[src/rtl/program_loader_pkg.sv]
// Shared types and constants for the UART program loader.
// The CSUM state exists only when LOADER_CHECKSUM_EN is defined.
package program_loader_pkg;

    localparam int IMEM_DEPTH_DEFAULT     = 32;
    localparam int IMEM_AW                = $clog2(IMEM_DEPTH_DEFAULT);
    localparam int DEFAULT_TIMEOUT_CYCLES = 100000;

    typedef enum logic [2:0] {
        IDLE,
        HI,
        LO,
`ifdef LOADER_CHECKSUM_EN
        CSUM,
`endif
        DONE,
        ERROR
    } load_state_t;

endpackage

[src/rtl/program_loader_if.sv]
// Byte-stream and instruction-memory bus of the program loader.
// slave is the loader side, master is the UART / core side.
interface program_loader_if
    import program_loader_pkg::*;
#(
    parameter int AW = IMEM_AW
) ();

    logic          rx_valid;
    logic [7:0]    rx_data;
    logic          reload;
    logic          imem_we;
    logic [AW-1:0] imem_addr;
    logic [15:0]   imem_wdata;
    logic          load_done;
    logic          load_error;
    logic [AW:0]   words_loaded;

    modport slave (
        input  rx_valid, rx_data, reload,
        output imem_we, imem_addr, imem_wdata, load_done, load_error, words_loaded
    );

    modport master (
        output rx_valid, rx_data, reload,
        input  imem_we, imem_addr, imem_wdata, load_done, load_error, words_loaded
    );

endinterface

[src/rtl/program_loader_timeout_ctr.sv]
// Inter-byte watchdog: counts idle cycles while enabled and flags
// expiry once TIMEOUT_CYCLES consecutive cycles pass without a clear.
module loader_timeout_ctr #(
    parameter int TIMEOUT_CYCLES = 100000
) (
    input  logic clk,
    input  logic rst,
    input  logic clear,
    input  logic enable,
    output logic expired
);

    localparam int CW = $clog2(TIMEOUT_CYCLES + 1);

    logic [CW-1:0] count;

    // expiry is seen in the cycle that would complete the TIMEOUT_CYCLES-th idle cycle
    assign expired = enable && (count == CW'(TIMEOUT_CYCLES - 1));

    // count idle cycles; the counter rests at zero whenever it is not armed
    always_ff @(posedge clk) begin
        if (rst) begin
            count <= '0;
        end else if (clear || !enable) begin
            count <= '0;
        end else if (!expired) begin
            count <= count + CW'(1);
        end
    end

endmodule

[src/rtl/program_loader.sv]
// Program loader: receives a word count, then N big-endian 16-bit words
// from a UART byte stream and writes them into instruction memory.
// Optional feature macro: LOADER_CHECKSUM_EN adds a trailing XOR checksum byte.
module program_loader
    import program_loader_pkg::*;
#(
    parameter int IMEM_DEPTH     = IMEM_DEPTH_DEFAULT,
    parameter int TIMEOUT_CYCLES = DEFAULT_TIMEOUT_CYCLES
) (
    input  logic             CLK,
    input  logic             RST,
    program_loader_if.slave  bus
);

    localparam int AW = $clog2(IMEM_DEPTH);
    localparam int WW = AW + 1;

    load_state_t   state;
    load_state_t   next_state;

    logic [7:0]    count_n;
    logic [7:0]    hi_byte;
    logic [WW-1:0] words_loaded_q;
    logic          we_q;
    logic [AW-1:0] addr_q;
    logic [15:0]   wdata_q;
`ifdef LOADER_CHECKSUM_EN
    logic [7:0]    csum_q;
`endif

    logic          accept_count;
    logic          latch_hi;
    logic          write_word;
    logic          last_word;
    logic          timer_enable;
    logic          timer_clear;
    logic          timer_expired;

    assign last_word   = (int'(words_loaded_q) == int'(count_n) - 1);
    assign timer_clear = bus.rx_valid || bus.reload || ((next_state == HI) && (state != HI));

    loader_timeout_ctr #(
        .TIMEOUT_CYCLES (TIMEOUT_CYCLES)
    ) u_timeout (
        .clk     (CLK),
        .rst     (RST),
        .clear   (timer_clear),
        .enable  (timer_enable),
        .expired (timer_expired)
    );

    // state register
    always_ff @(posedge CLK) begin
        if (RST) begin
            state <= IDLE;
        end else begin
            state <= next_state;
        end
    end

    // next-state decode and datapath strobes; a received byte beats a same-cycle timeout
    always_comb begin
        next_state   = state;
        accept_count = 1'b0;
        latch_hi     = 1'b0;
        write_word   = 1'b0;
        timer_enable = 1'b0;
        case (state)
            IDLE: begin
                if (bus.rx_valid) begin
                    if ((bus.rx_data == 8'd0) || (int'(bus.rx_data) > IMEM_DEPTH)) begin
                        next_state = ERROR;
                    end else begin
                        accept_count = 1'b1;
                        next_state   = HI;
                    end
                end
            end
            HI: begin
                timer_enable = 1'b1;
                if (bus.rx_valid) begin
                    latch_hi   = 1'b1;
                    next_state = LO;
                end else if (timer_expired) begin
                    next_state = ERROR;
                end
            end
            LO: begin
                timer_enable = 1'b1;
                if (bus.rx_valid) begin
                    write_word = 1'b1;
                    if (last_word) begin
`ifdef LOADER_CHECKSUM_EN
                        next_state = CSUM;
`else
                        next_state = DONE;
`endif
                    end else begin
                        next_state = HI;
                    end
                end else if (timer_expired) begin
                    next_state = ERROR;
                end
            end
`ifdef LOADER_CHECKSUM_EN
            CSUM: begin
                timer_enable = 1'b1;
                if (bus.rx_valid) begin
                    next_state = (bus.rx_data == csum_q) ? DONE : ERROR;
                end else if (timer_expired) begin
                    next_state = ERROR;
                end
            end
`endif
            DONE:    next_state = DONE;
            ERROR:   next_state = ERROR;
            default: next_state = IDLE;
        endcase
        if (bus.reload) begin
            next_state   = IDLE;
            accept_count = 1'b0;
            latch_hi     = 1'b0;
            write_word   = 1'b0;
        end
    end

    // datapath: word count, high byte, registered write port and word counter
    always_ff @(posedge CLK) begin
        if (RST) begin
            count_n        <= '0;
            hi_byte        <= '0;
            words_loaded_q <= '0;
            we_q           <= 1'b0;
            addr_q         <= '0;
            wdata_q        <= '0;
        end else begin
            we_q <= write_word;
            if (bus.reload) begin
                words_loaded_q <= '0;
            end else if (accept_count) begin
                count_n        <= bus.rx_data;
                words_loaded_q <= '0;
            end else if (we_q) begin
                words_loaded_q <= words_loaded_q + WW'(1);
            end
            if (latch_hi) begin
                hi_byte <= bus.rx_data;
            end
            if (write_word) begin
                addr_q  <= words_loaded_q[AW-1:0];
                wdata_q <= {hi_byte, bus.rx_data};
            end
        end
    end

`ifdef LOADER_CHECKSUM_EN
    // running XOR of the count byte and every data byte
    always_ff @(posedge CLK) begin
        if (RST) begin
            csum_q <= '0;
        end else if (accept_count) begin
            csum_q <= bus.rx_data;
        end else if (latch_hi || write_word) begin
            csum_q <= csum_q ^ bus.rx_data;
        end
    end
`endif

    assign bus.imem_we      = we_q;
    assign bus.imem_addr    = addr_q;
    assign bus.imem_wdata   = wdata_q;
    assign bus.words_loaded = words_loaded_q;
    assign bus.load_done    = (state == DONE);
    assign bus.load_error   = (state == ERROR);

endmodule

[src/flat_wrapper.sv]
// flat-port wrapper written by rule: the top's interface ports become plain ports
module program_loader_flat import program_loader_pkg::*;
#(
    parameter int IMEM_DEPTH     = IMEM_DEPTH_DEFAULT,
    parameter int TIMEOUT_CYCLES = DEFAULT_TIMEOUT_CYCLES
)
  (CLK, RST, bus_rx_valid, bus_rx_data, bus_reload, bus_imem_we, bus_imem_addr, bus_imem_wdata, bus_load_done, bus_load_error, bus_words_loaded);
  program_loader_if bus_i ();
  input  logic CLK;
  input  logic RST;
  input wire logic [$bits(bus_i.rx_valid)-1:0] bus_rx_valid;
  input wire logic [$bits(bus_i.rx_data)-1:0] bus_rx_data;
  input wire logic [$bits(bus_i.reload)-1:0] bus_reload;
  output wire logic [$bits(bus_i.imem_we)-1:0] bus_imem_we;
  output wire logic [$bits(bus_i.imem_addr)-1:0] bus_imem_addr;
  output wire logic [$bits(bus_i.imem_wdata)-1:0] bus_imem_wdata;
  output wire logic [$bits(bus_i.load_done)-1:0] bus_load_done;
  output wire logic [$bits(bus_i.load_error)-1:0] bus_load_error;
  output wire logic [$bits(bus_i.words_loaded)-1:0] bus_words_loaded;
  assign bus_i.rx_valid = bus_rx_valid;
  assign bus_i.rx_data = bus_rx_data;
  assign bus_i.reload = bus_reload;
  assign bus_imem_we = bus_i.imem_we;
  assign bus_imem_addr = bus_i.imem_addr;
  assign bus_imem_wdata = bus_i.imem_wdata;
  assign bus_load_done = bus_i.load_done;
  assign bus_load_error = bus_i.load_error;
  assign bus_words_loaded = bus_i.words_loaded;
  program_loader #(.IMEM_DEPTH(IMEM_DEPTH), .TIMEOUT_CYCLES(TIMEOUT_CYCLES)) u_core (.CLK(CLK), .RST(RST), .bus(bus_i));
endmodule
[config.mk]
export PLATFORM = asap7
export DESIGN_NAME = program_loader_flat
export DESIGN_NICKNAME = d
export VERILOG_FILES = /design/src/rtl/program_loader_pkg.sv /design/src/rtl/program_loader_if.sv /design/src/rtl/program_loader_timeout_ctr.sv /design/src/rtl/program_loader.sv /design/src/flat_wrapper.sv
export SDC_FILE = /design/constraint.sdc
export NUM_CORES = 1
export LEC_CHECK = 0
export BUFFER_PORTS_ARGS = -buffer_cell BUFx4_ASAP7_75t_R
export CAP_MARGIN = 15
export CORE_MARGIN = 2
export CORE_UTILIZATION = 55
export CORNER = BC
export CTS_CLUSTER_SIZE = 12
export DETAILED_ROUTE_END_ITERATION = 6
export PLACE_DENSITY = 0.87
export SYNTH_ARGS = -nofsm -noshare
export SYNTH_HDL_FRONTEND = slang
export SYNTH_SLANG_ARGS = --single-unit
export TNS_END_PERCENT = 50
[constraint.sdc]
# times in ps, capacitances in fF
create_clock -name CLK -period 644 [get_ports CLK]
set_clock_uncertainty 5 [all_clocks]
set_input_delay 32.2 -clock CLK [delete_from_list [all_inputs] [get_ports CLK]]
set_output_delay 32.2 -clock CLK [all_outputs]
set_load 3 [all_outputs]
# --- Yosys cells after proc, flatten, opt, wreduce, memory -nomap -nowiden ---
# Index checks and enable logic that the tools add are counted.
op_classes:
  addsub: 3
  n_lt_le_gt_ge: 1
  eq_ne: 8
  n_mux: 18
  bitwise: 1
  reduce_logical: 13
op_table:
  columns: ["cell", "n"]
  rows:
  - ["$eq 7x32->1", 1]
  - ["$mux 3", 6]
  - ["$add 17x1->17 const B", 1]
  - ["$eq 17x17->1 const B", 1]
  - ["$pmux 3 s5", 1]
  - ["$mux 1", 10]
  - ["$sub 8x1->9 const B", 1]
  - ["$gt 8x6->1 const B", 1]
  - ["$logic_not 8->1", 1]
  - ["$add 6x1->6 const B", 1]
  - ["$eq 3x1->1 const B", 2]
  - ["$eq 3x2->1 const B", 2]
  - ["$logic_or 1x1->1", 4]
  - ["$reduce_or 2->1", 2]
  - ["$eq 3x3->1 const B", 1]
  - ["$logic_not 3->1", 1]
  - ["$ne 3x1->1 const B", 1]
  - ["$reduce_or 3->1", 1]
  - ["$logic_and 1x1->1", 2]
  - ["$mux 2", 1]
  - ["$reduce_and 2->1", 1]
  - ["$logic_not 1->1", 1]
  - ["$not 1->1", 1]
totals:
  reg_bits: 64
  in_bits: 12
  out_inout_bits: 30
  wordCells: 52

# --- Logic depth before layout (Yosys ltp) ---
# Gate-level depths: netlist of the first run.
logic_depth:
  depth_word: 13
  mapped_depth: 7
  ltp_nobuf: 6

# --- Modules after synthesis ---
# Synthesis of the first run repeated with hierarchy kept, for this count alone.
unflattened:
  hier_cells: 333
  area_unflattened_um2: 43.900
by_module_without_submodules:
  columns: ["mod", "n_inst", "cells_each", "area_per_inst_um2", "seq_area_each_um2"]
  rows:
  - ["program_loader", 1, 237, 31.245, 13.705]
  - ["loader_timeout_ctr", 1, 96, 12.655, 4.957]

# --- Worst setup path after synthesis of the first run ---
# OpenSTA, ideal clock, no wires.
synth_path:
  path_type: "register to register"
  start: "register u_core.u_timeout.count[0]"
  end: "register u_core.u_timeout.count[16]"
  setup_time_ps: 14.9
  arrival_time_ps: 202.3
  required_time_ps: 624.1
  path_slack_ps: 421.7
  path_stages_with_launch: 8
  path_buffers: 1
  period_less_slack_ps: 222.3
  cell_sequence: "DFFHQNx1 -> OR5x1 -> BUFx6f -> OR4x1 -> OR3x1 -> OR2x2 -> XNOR2x1 -> AND2x4"
synth_via:
  elab_chain_cells: 11
  elab_cells_between_ends: 13
  cone_classes: "add/sub (1); eq/ne (2); mux (5); reduce/logical (5)"
synth_rtl:
  columns: ["element", "line", "source"]
  rows:
  - ["start: declaration", "program_loader_timeout_ctr.sv:15", "logic [CW-1:0] count;"]
  - ["start signal: assignment", "program_loader_timeout_ctr.sv:27", "count <= count + CW'(1);"]
  - ["$eq 17x17->1", "program_loader_timeout_ctr.sv:18", "assign expired = enable && (count == CW'(TIMEOUT_CYCLES - 1));"]
  - ["$logic_and 1x1->1", "program_loader_timeout_ctr.sv:18", null]
  - ["$mux 3", "program_loader.sv:84, program_loader.sv:101", null]
  - ["$mux 3 (on tied branches)", "program_loader.sv:90, program_loader.sv:81", null]
  - ["$pmux 3 s5", "program_loader.sv:68", "case (state)"]
  - ["$mux 3", "program_loader.sv:119", "if (bus.reload) begin"]
  - ["$eq 3x1->1", "program_loader.sv:40", "assign timer_clear = bus.rx_valid || bus.reload || ((next_state == HI) && (state != HI));"]
  - ["$logic_and 1x1->1", "program_loader.sv:40", null]
  - ["$logic_or 1x1->1", "program_loader.sv:40", null]
  - ["$logic_or 1x1->1", "program_loader_timeout_ctr.sv:24", "end else if (clear || !enable) begin"]
  - ["$reduce_or 2->1 (no line)", null, null]
# Several ways; a longest one is shown, not always the timed one.
# A chain may end at the register's enable or synchronous reset.

# --- Final worst setup path of the first run ---
layout_path:
  start: "register u_core.state[2]"
  end: "register u_core.wdata_q[6], in the netlist u_core.bus.imem_wdata[6]"
layout_via:
  elab_chain_cells: 3
layout_rtl:
  columns: ["element", "line", "source"]
  rows:
  - ["start: declaration", "program_loader.sv:18", "load_state_t state;"]
  - ["start signal: assignment", "program_loader.sv:57", "state <= next_state;"]
  - ["$eq 3x2->1", "program_loader.sv:68", null]
  - ["$mux 1", "program_loader.sv:68", null]
  - ["$mux 1", "program_loader.sv:119", null]
  - ["end signal: assignment", "program_loader.sv:151", "wdata_q <= {hi_byte, bus.rx_data};"]
  - ["end: declaration", "program_loader.sv:26", "logic [15:0] wdata_q;"]
# Every way passes these cells.

==> impl_metrics.json, run 1 <==
{
  "overflow": 0,
  "drc": 0,
  "crit_path_max_fanout": 35,
  "grt_pass1_wl_microns": 1190,
  "run_status": "finished, final reports clean",
  "crit_type": "flop to flop",
  "cp-end-kind": "flop",
  "startpoint_type": "flop",
  "ys_types": 26,
  "vias": 2869,
  "final_util_pct": 67.1,
  "finalSetupViolations": 0,
  "min_period_ps": 255,
  "yosysSeqAreaShare_pct": 44.7,
  "routed_wl_microns": 732,
  "fin_ws_ps": 389,
  "fp.coreArea_sq_um": 72.3,
  "grt_pass1_vias": 2543,
  "drt_first_iter_violations": 77,
  "yosys.area.top_type_share_pct": 44.7,
  "cts_tree": "done",
  "hold_buffers": 0,
  "ctsResizeCount": 0,
  "ir_worst_vdd_mv": 1.70,
  "ant_nets": 0,
  "regArea_sq_um": 18.7,
  "tightest_slew_ps": 203,
  "grt_max_degree": 39,
  "routedWlPerCell_microns": 1.73,
  "max_stage_delay_ps": 92,
  "grtUsageTotal_pct": 5.55,
  "pre_cts_ws_ps": 389,
  "reg2reg_depth": 4,
  "multi_input_area_sq_um": 19.8,
  "hold_class": "primary input to flop",
  "post_cts.repair.setup_buffers": 0,
  "rsz0062_at_grt": "false",
  "cts_max_path_buffers": 2,
  "fillers": 361,
  "syn_nets": 330,
  "numClockSinks": 64,
  "start_util_pct": 57.8,
  "layout_common_cells": "DFFHQNx1 (64), INVx1 (43), NAND2x1 (41), OA211x2 (41), BUFx4 (41)",
  "clkTransAtPathRegs_ps": 28,
  "areaGrowthSynthToFinish_pct": 16.1,
  "cts_root_buffer": "BUFx2",
  "drive_above_1_share_pct": 36.9,
  "yosysTopAreaCell": "DFFHQNx1",
  "setup-tns-final_ps": 0,
  "required_ps": 678,
  "final_common_cell": "DFFHQNx1",
  "yosys-top-cells-area": "DFFHQNx1 (45%), OA211x2 (11%), NAND2x1 (8.6%)",
  "cp_slowest_cell": "AND3x1",
  "vias_per_cell": 6.80,
  "numCtsBuffers": 9,
  "r2r_setup_slack_ps": 389,
  "rows": 31,
  "fp.dieH_microns": 12.7,
  "yosysWarnings": 1,
  "maxCapViolations": 0,
  "p_leak_nw": 32.2,
  "avgSynthCellArea_sq_um": 0.131,
  "h-tree-depth": 3,
  "synth_seq_cells": 64,
  "die_width_microns": 12.7,
  "pwr_density_cell_nw_per_um2": 5730,
  "syn_inst": 318,
  "hold_viol": 0,
  "max_clock_freq_ghz": 3.93,
  "arrival_ps": 289,
  "pin_count": 42,
  "synth_area_sq_um": 41.8,
  "slew_violations": 0,
  "dieArea_sq_um": 162,
  "crit_path_cell_trace": "AND3x1, AND3x1, OR2x2, OA211x2",
  "hold_depth": 2,
  "fin_crit_sh_pct": 39.6,
  "final_nets": 367,
  "dpl.hpwl_microns": 540,
  "crit_top_cell": "AND3x1",
  "antenna_cells": 0,
  "clock_latency_ps": 47,
  "gp_congestion": 0.535,
  "worst_slew_margin_rel_pct": 36.5,
  "firstDrtPassIters": 2,
  "io_buffers": 41,
  "hold_ws_ps": 5.23
}
==> cells by family after synthesis <==
kind of cell    share of synthesized area, %
flops                                   44.7
simple gates                            25.9
buf+inv                                 7.85
compound gates                          16.9
xor+xnor                                4.68
==> stage by stage <==
stage	instance area, sq um	instances	power [mW]
after floorplan	41.8	318	0.165
after global placement	46.4	404	0.168
after detailed placement	46.4	404	0.168
after CTS	48.3	420	0.278
after global routing	48.5	422	0.285
final	48.5	422	0.278
==> where the power goes <==
group / total (mW) / switching (mW) / internal, mW
Clock: 0.115 / 0.0607 / 0.0546
Sequential: 0.150 / 0.000894 / 0.149
Combinational: 0.0121 / 0.00585 / 0.00623
==> path summary, 6_finish.rpt <==
| check | startpoint | endpoint |
|---|---|---|
| max | u_core.state[2] | u_core.bus.imem_wdata[6] |
| min | bus_rx_data[3] | u_core.hi_byte[3] |
| max reg2reg | u_core.state[2] | u_core.bus.imem_wdata[6] |
| min reg2reg | u_core.count_n[7] | u_core.count_n[7] |
==> sequential cells by signal, indices dropped and copies added, names as in the netlist <==
register and flops:
u_core.bus.imem_we 1, u_core.bus.imem_addr 5, u_core.hi_byte 8, u_core.bus.imem_wdata 16
u_core.u_timeout.count 17, u_core.bus.words_loaded 6, u_core.count_n 8, u_core.state 3
==> layer usage <==
layer,global-route usage (%),routed length (microns),up-vias
M6,0,0,0
M5,2.54,30,0
M7,0,0,-
M3,9.84,328,175
M4,2.09,71,32
M1,-,-,1144
M2,12.8,302,1518
==> worst max-delay path, delay by kind of cell (launching register included) <==
kind,cells,cell delay (ps)
flip-flops,1,53
AND/OR/NAND/NOR,3,156
AO/OA/AOI/OAI,1,20
==> cell usage after synthesis <==
cell type,instances
BUFx6f,2
AND2x4,1
AND4x1,8
AND3x1,24
DFFHQNx1,64
OR3x1,16
AO22x1,1
BUFx2,14
BUFx3,1
OR5x1,2
XNOR2x1,2
XOR2x2,6
OA211x2,41
NOR2x1,7
AOI21x1,1
AOI211x1,1
OA21x2,4
AO21x1,6
AND2x2,5
OAI21x1,8
INVx1,43
AND5x1,2
XNOR2x2,4
OR4x1,1
OR2x2,13
NAND2x1,41
==> final cells by class <==
type                    count  share of cell area [%]
clock buffers              13                    2.98
clock inverters             3                    1.11
inverters                  43                    3.88
multi-input cells         194                    40.9
flip-flops and latches     64                    38.5
well taps                  62                    3.73
repair buffers             43                    8.93
(Power assumes the default switching activity.)
==> run 2: changes to the inputs <==
- CORE_UTILIZATION: 55 -> 52
- PLACE_DENSITY: 0.87 -> 0.86
- clock period: 644 -> 221 ps (I/O delays scaled with it)
==> run 2 against run 1 <==
Sequential power rose to 2.9 times the previous value. Via count up 4.5%. Cell count up 7.6%. Largest cell class unchanged. Critical endpoint is now u_core.u_timeout.count[11]. Critical path type unchanged.
==> impl_metrics.json, run 2 (synthesis gave the netlist of run 1 again) <==
{
  "ant_nets": 0,
  "antenna_cells": 0,
  "startpoint_type": "flop",
  "wl_m4_microns": 86,
  "stdcell_count": 454,
  "grt_pass1_wl_microns": 1350,
  "cts_tree": "done",
  "vias_per_cell": 6.60,
  "min_period_ps": 205,
  "h-tree-depth": 3,
  "overflow": 0,
  "largest_reg_flops": 17,
  "post_cts.repair.setup_buffers": 0,
  "grt_max_degree": 39,
  "placed_cells": 419,
  "fp.dieH_microns": 13.0,
  "hold_class": "primary input to flop",
  "crit_path_cell_trace": "OR5x1, BUFx3, OR3x1, OR3x1, NAND2x1, OA211x2",
  "rows": 32,
  "routed_wl_microns": 818,
  "top_usage_layer": "M2",
  "run_status": "finished, final reports clean",
  "crit_type": "flop to flop",
  "fin_ws_ps": 15.8,
  "largest-register": "u_core.u_timeout.count",
  "cp_slowest_cell": "DFFHQNx1",
  "vias": 2998,
  "fillers": 357,
  "tightest_slew_ps": 64.6,
  "dpl.hpwl_microns": 571,
  "io_buffers": 41,
  "multi_input_area_sq_um": 19.8,
  "drt_first_iter_violations": 82,
  "die_width_microns": 13.0,
  "max_clock_freq_ghz": 4.87,
  "final_util_pct": 65.9,
  "hold_depth": 4,
  "hold_ws_ps": 4.64,
  "hold_viol": 0,
  "pre_cts_ws_ps": 16.9,
  "pwr_density_cell_nw_per_um2": 15900,
  "numClockSinks": 64,
  "use_m4_pct": 2.45,
  "rsz0062_at_grt": "false",
  "clock_latency_ps": 47,
  "numCtsBuffers": 9,
  "cp-end-kind": "flop",
  "cts_root_buffer": "BUFx2",
  "cts_max_path_buffers": 2,
  "crit_top_cell": "OR3x1",
  "gp_congestion": 0.530,
  "reg2reg_depth": 6,
  "p_leak_nw": 34.9,
  "arrival_ps": 238,
  "final_common_cell": "DFFHQNx1",
  "drive_above_1_share_pct": 42.1,
  "dieArea_sq_um": 168,
  "areaGrowthSynthToFinish_pct": 21.4,
  "grtUsageTotal_pct": 6.19,
  "use_m2_pct": 14.4,
  "slew_violations": 0,
  "setup-tns-final_ps": 0,
  "cpLargestDelayFamily": "simple AND/OR/NAND/NOR gates",
  "fin_crit_sh_pct": 92.9,
  "final_nets": 397,
  "drc": 0,
  "regArea_sq_um": 18.7,
  "path_buf_inv": 1,
  "grt_pass1_vias": 2819,
  "ir_worst_vdd_mv": 4.36,
  "power_mw": 0.806,
  "finalSetupViolations": 0,
  "start_util_pct": 54.3,
  "crit_path_max_fanout": 8,
  "placed_area_sq_um": 47.6,
  "drt-m2-wl_microns": 314,
  "firstDrtPassIters": 2,
  "use_m3_pct": 11.6,
  "pin_count": 42,
  "layout_common_cells": "DFFHQNx1 (63), INVx1 (43), NAND2x1 (41), OA211x2 (41), BUFx4 (41)",
  "worst_slew_margin_rel_pct": 79.8,
  "max_stage_delay_ps": 47,
  "routedWlPerCell_microns": 1.80,
  "design_area_sq_um": 50.7,
  "cp.depth": 6,
  "required_ps": 254,
  "fp.coreArea_sq_um": 77.0,
  "clkTransAtPathRegs_ps": 26,
  "dr_wl_m3_microns": 393,
  "ctsResizeCount": 0,
  "maxCapViolations": 0
}
-- run 2: area by class of cell --
| class | instances | share of cell area [%] |
|---|---|---|
| Inverter | 43 | 3.71 |
| Clock buffer | 12 | 2.53 |
| Tap cell | 64 | 3.68 |
| Sequential cell | 64 | 36.8 |
| Clock inverter | 4 | 0.805 |
| Timing Repair Buffer | 73 | 13.3 |
| Multi-Input combinational cell | 194 | 39.1 |
-- run 2: final timing paths --
check | start | to | slack, ps
max | u_core.u_timeout.count[3] | u_core.u_timeout.count[11] | 16
min | bus_reload | u_core.state[2] | 5
max reg2reg | u_core.u_timeout.count[3] | u_core.u_timeout.count[11] | 16
min reg2reg | u_core.count_n[7] | u_core.count_n[7] | 38
-- run 2: metal layers --
layer	share of wire (%)	up-vias
M3	48	175
M6	0	0
M7	0	-
M1	-	1203
M4	11	34
M5	2.9	0
M2	38	1586
-- run 2: timing repair --
item	4_1_cts	5_1_grt
hold buffers	19	0
hold endpoints to repair	26	0
endpoints found under the setup margin	0	0
-- run 2: tightest hold or removal path: stages --
cell	delay, ps
BUFx4	15
NOR2x1	14
AND4x1	16
AO21x1	13
-- run 2: power by group --
part	switching, mW	internal [mW]	total [mW]
Clock	0.179	0.146	0.324
Combinational	0.0198	0.0238	0.0436
Sequential	0.00267	0.436	0.438
==> run 3: changes to the inputs <==
- CORE_ASPECT_RATIO: default -> 0.5
==> run 3 against run 2 <==
Sequential power about the same. Setup slack improved by 1.7 ps. Via count increased by 0.50%. Combinational power increased by 2%.
==> impl_metrics.json, run 3 (synthesis gave the netlist of run 1 again) <==
{
  "placed_cells": 401,
  "layout_common_cells": "DFFHQNx1 (63), BUFx4 (50), INVx1 (43), NAND2x1 (41), OA211x2 (41)",
  "start_util_pct": 55.9,
  "hold_viol": 0,
  "largest_reg_flops": 17,
  "cp_slowest_cell": "DFFHQNx1",
  "rows": 22,
  "h-tree-depth": 3,
  "cp-end-kind": "flop",
  "worst_slew_margin_rel_pct": 53.7,
  "min_period_ps": 204,
  "io_buffers": 41,
  "cts_max_path_buffers": 2,
  "finalSetupViolations": 0,
  "vias": 3013,
  "die_width_microns": 16.7,
  "drt_first_iter_violations": 133,
  "final_util_pct": 68.0,
  "arrival_ps": 238,
  "required_ps": 255,
  "fin_crit_sh_pct": 92.1,
  "hold_ws_ps": 5.69,
  "maxCapViolations": 0,
  "ctsResizeCount": 0,
  "fp.coreArea_sq_um": 74.7,
  "pin_count": 42,
  "vias_per_cell": 6.91,
  "overflow": 0,
  "routed_wl_microns": 802,
  "multi_input_area_sq_um": 19.8,
  "startpoint_type": "flop",
  "max_stage_delay_ps": 45,
  "areaGrowthSynthToFinish_pct": 21.7,
  "fin_ws_ps": 17.5,
  "tightest_slew_ps": 148,
  "grt_pass1_wl_microns": 1320,
  "p_leak_nw": 35.9,
  "clkTransAtPathRegs_ps": 17,
  "crit_type": "flop to flop",
  "slew_violations": 0,
  "grtUsageTotal_pct": 5.82,
  "dieArea_sq_um": 172,
  "ir_worst_vdd_mv": 6.96,
  "routedWlPerCell_microns": 1.84,
  "cts_root_buffer": "BUFx4",
  "placed_area_sq_um": 47.3,
  "pre_cts_ws_ps": 15.7,
  "design_area_sq_um": 50.9,
  "stdcell_count": 436,
  "firstDrtPassIters": 3,
  "largest-register": "u_core.u_timeout.count",
  "hold_class": "primary input to flop",
  "antenna_cells": 0,
  "clock_latency_ps": 47,
  "regArea_sq_um": 18.7,
  "crit_path_cell_trace": "OR5x1, OR4x1, OR3x1, OR2x2, XNOR2x1, AND2x4",
  "grt_pass1_vias": 2858,
  "hold_buffers": 19,
  "final_common_cell": "DFFHQNx1",
  "setup-tns-final_ps": 0,
  "gp_congestion": 0.523,
  "crit_path_max_fanout": 4,
  "final_nets": 399,
  "post_cts.repair.setup_buffers": 0,
  "rsz0062_at_grt": "false",
  "power_mw": 0.891,
  "fp.dieH_microns": 10.3,
  "numCtsBuffers": 9,
  "run_status": "finished, final reports clean",
  "cts_tree": "done",
  "drc": 0,
  "pwr_density_cell_nw_per_um2": 17500,
  "dpl.hpwl_microns": 569,
  "grt_max_degree": 39,
  "numClockSinks": 64,
  "drive_above_1_share_pct": 42.3,
  "ant_nets": 0,
  "fillers": 341,
  "max_clock_freq_ghz": 4.91
}
==> run 3: changes by cell type in the layout (fill, tap and decap cells not counted), sizes merged <==
cell | before | now
INV | 47 | 45
BUF | 85 | 89
==> run 3: layout make-up <==
| type | instances | area share, % |
|---|---|---|
| clock inverter | 2 | 0.344 |
| timing repair buffer | 75 | 13.8 |
| inverter | 43 | 3.70 |
| multi-input combinational | 194 | 39.0 |
| sequential | 64 | 36.7 |
| clock buffer | 14 | 3.96 |
| tap | 44 | 2.52 |
==> run 3: final timing paths <==
check / end / depth (start not counted) / slack, ps / from
min reg2reg: u_core.count_n[7] / 2 / 37 / u_core.count_n[7]
max reg2reg: u_core.u_timeout.count[16] / 6 / 17 / u_core.u_timeout.count[2]
min: u_core.state[2] / 4 / 6 / bus_reload
max: u_core.u_timeout.count[16] / 6 / 17 / u_core.u_timeout.count[2]
==> run 3: power breakdown <==
group,internal (mW),switching [mW]
sequential,0.437,0.00192
clock,0.240,0.168
combinational,0.0241,0.0202
total,0.701,0.190
==> run 3: metal layers <==
| layer | vias up | wire [microns] | GRT usage (%) |
|---|---|---|---|
| M4 | 49 | 63 | 2.84 |
| M7 | - | 0 | 0 |
| M5 | 0 | 31 | 2.17 |
| M2 | 1615 | 301 | 11.7 |
| M1 | 1207 | - | - |
| M6 | 0 | 0 | 0 |
| M3 | 142 | 406 | 11.6 |
==> run 3: worst max-delay path, delay by kind of cell, from the launching register on <==
family	cells	cell delay (ps)
simple gates	5	135
flops	1	45
xor+xnor	1	10
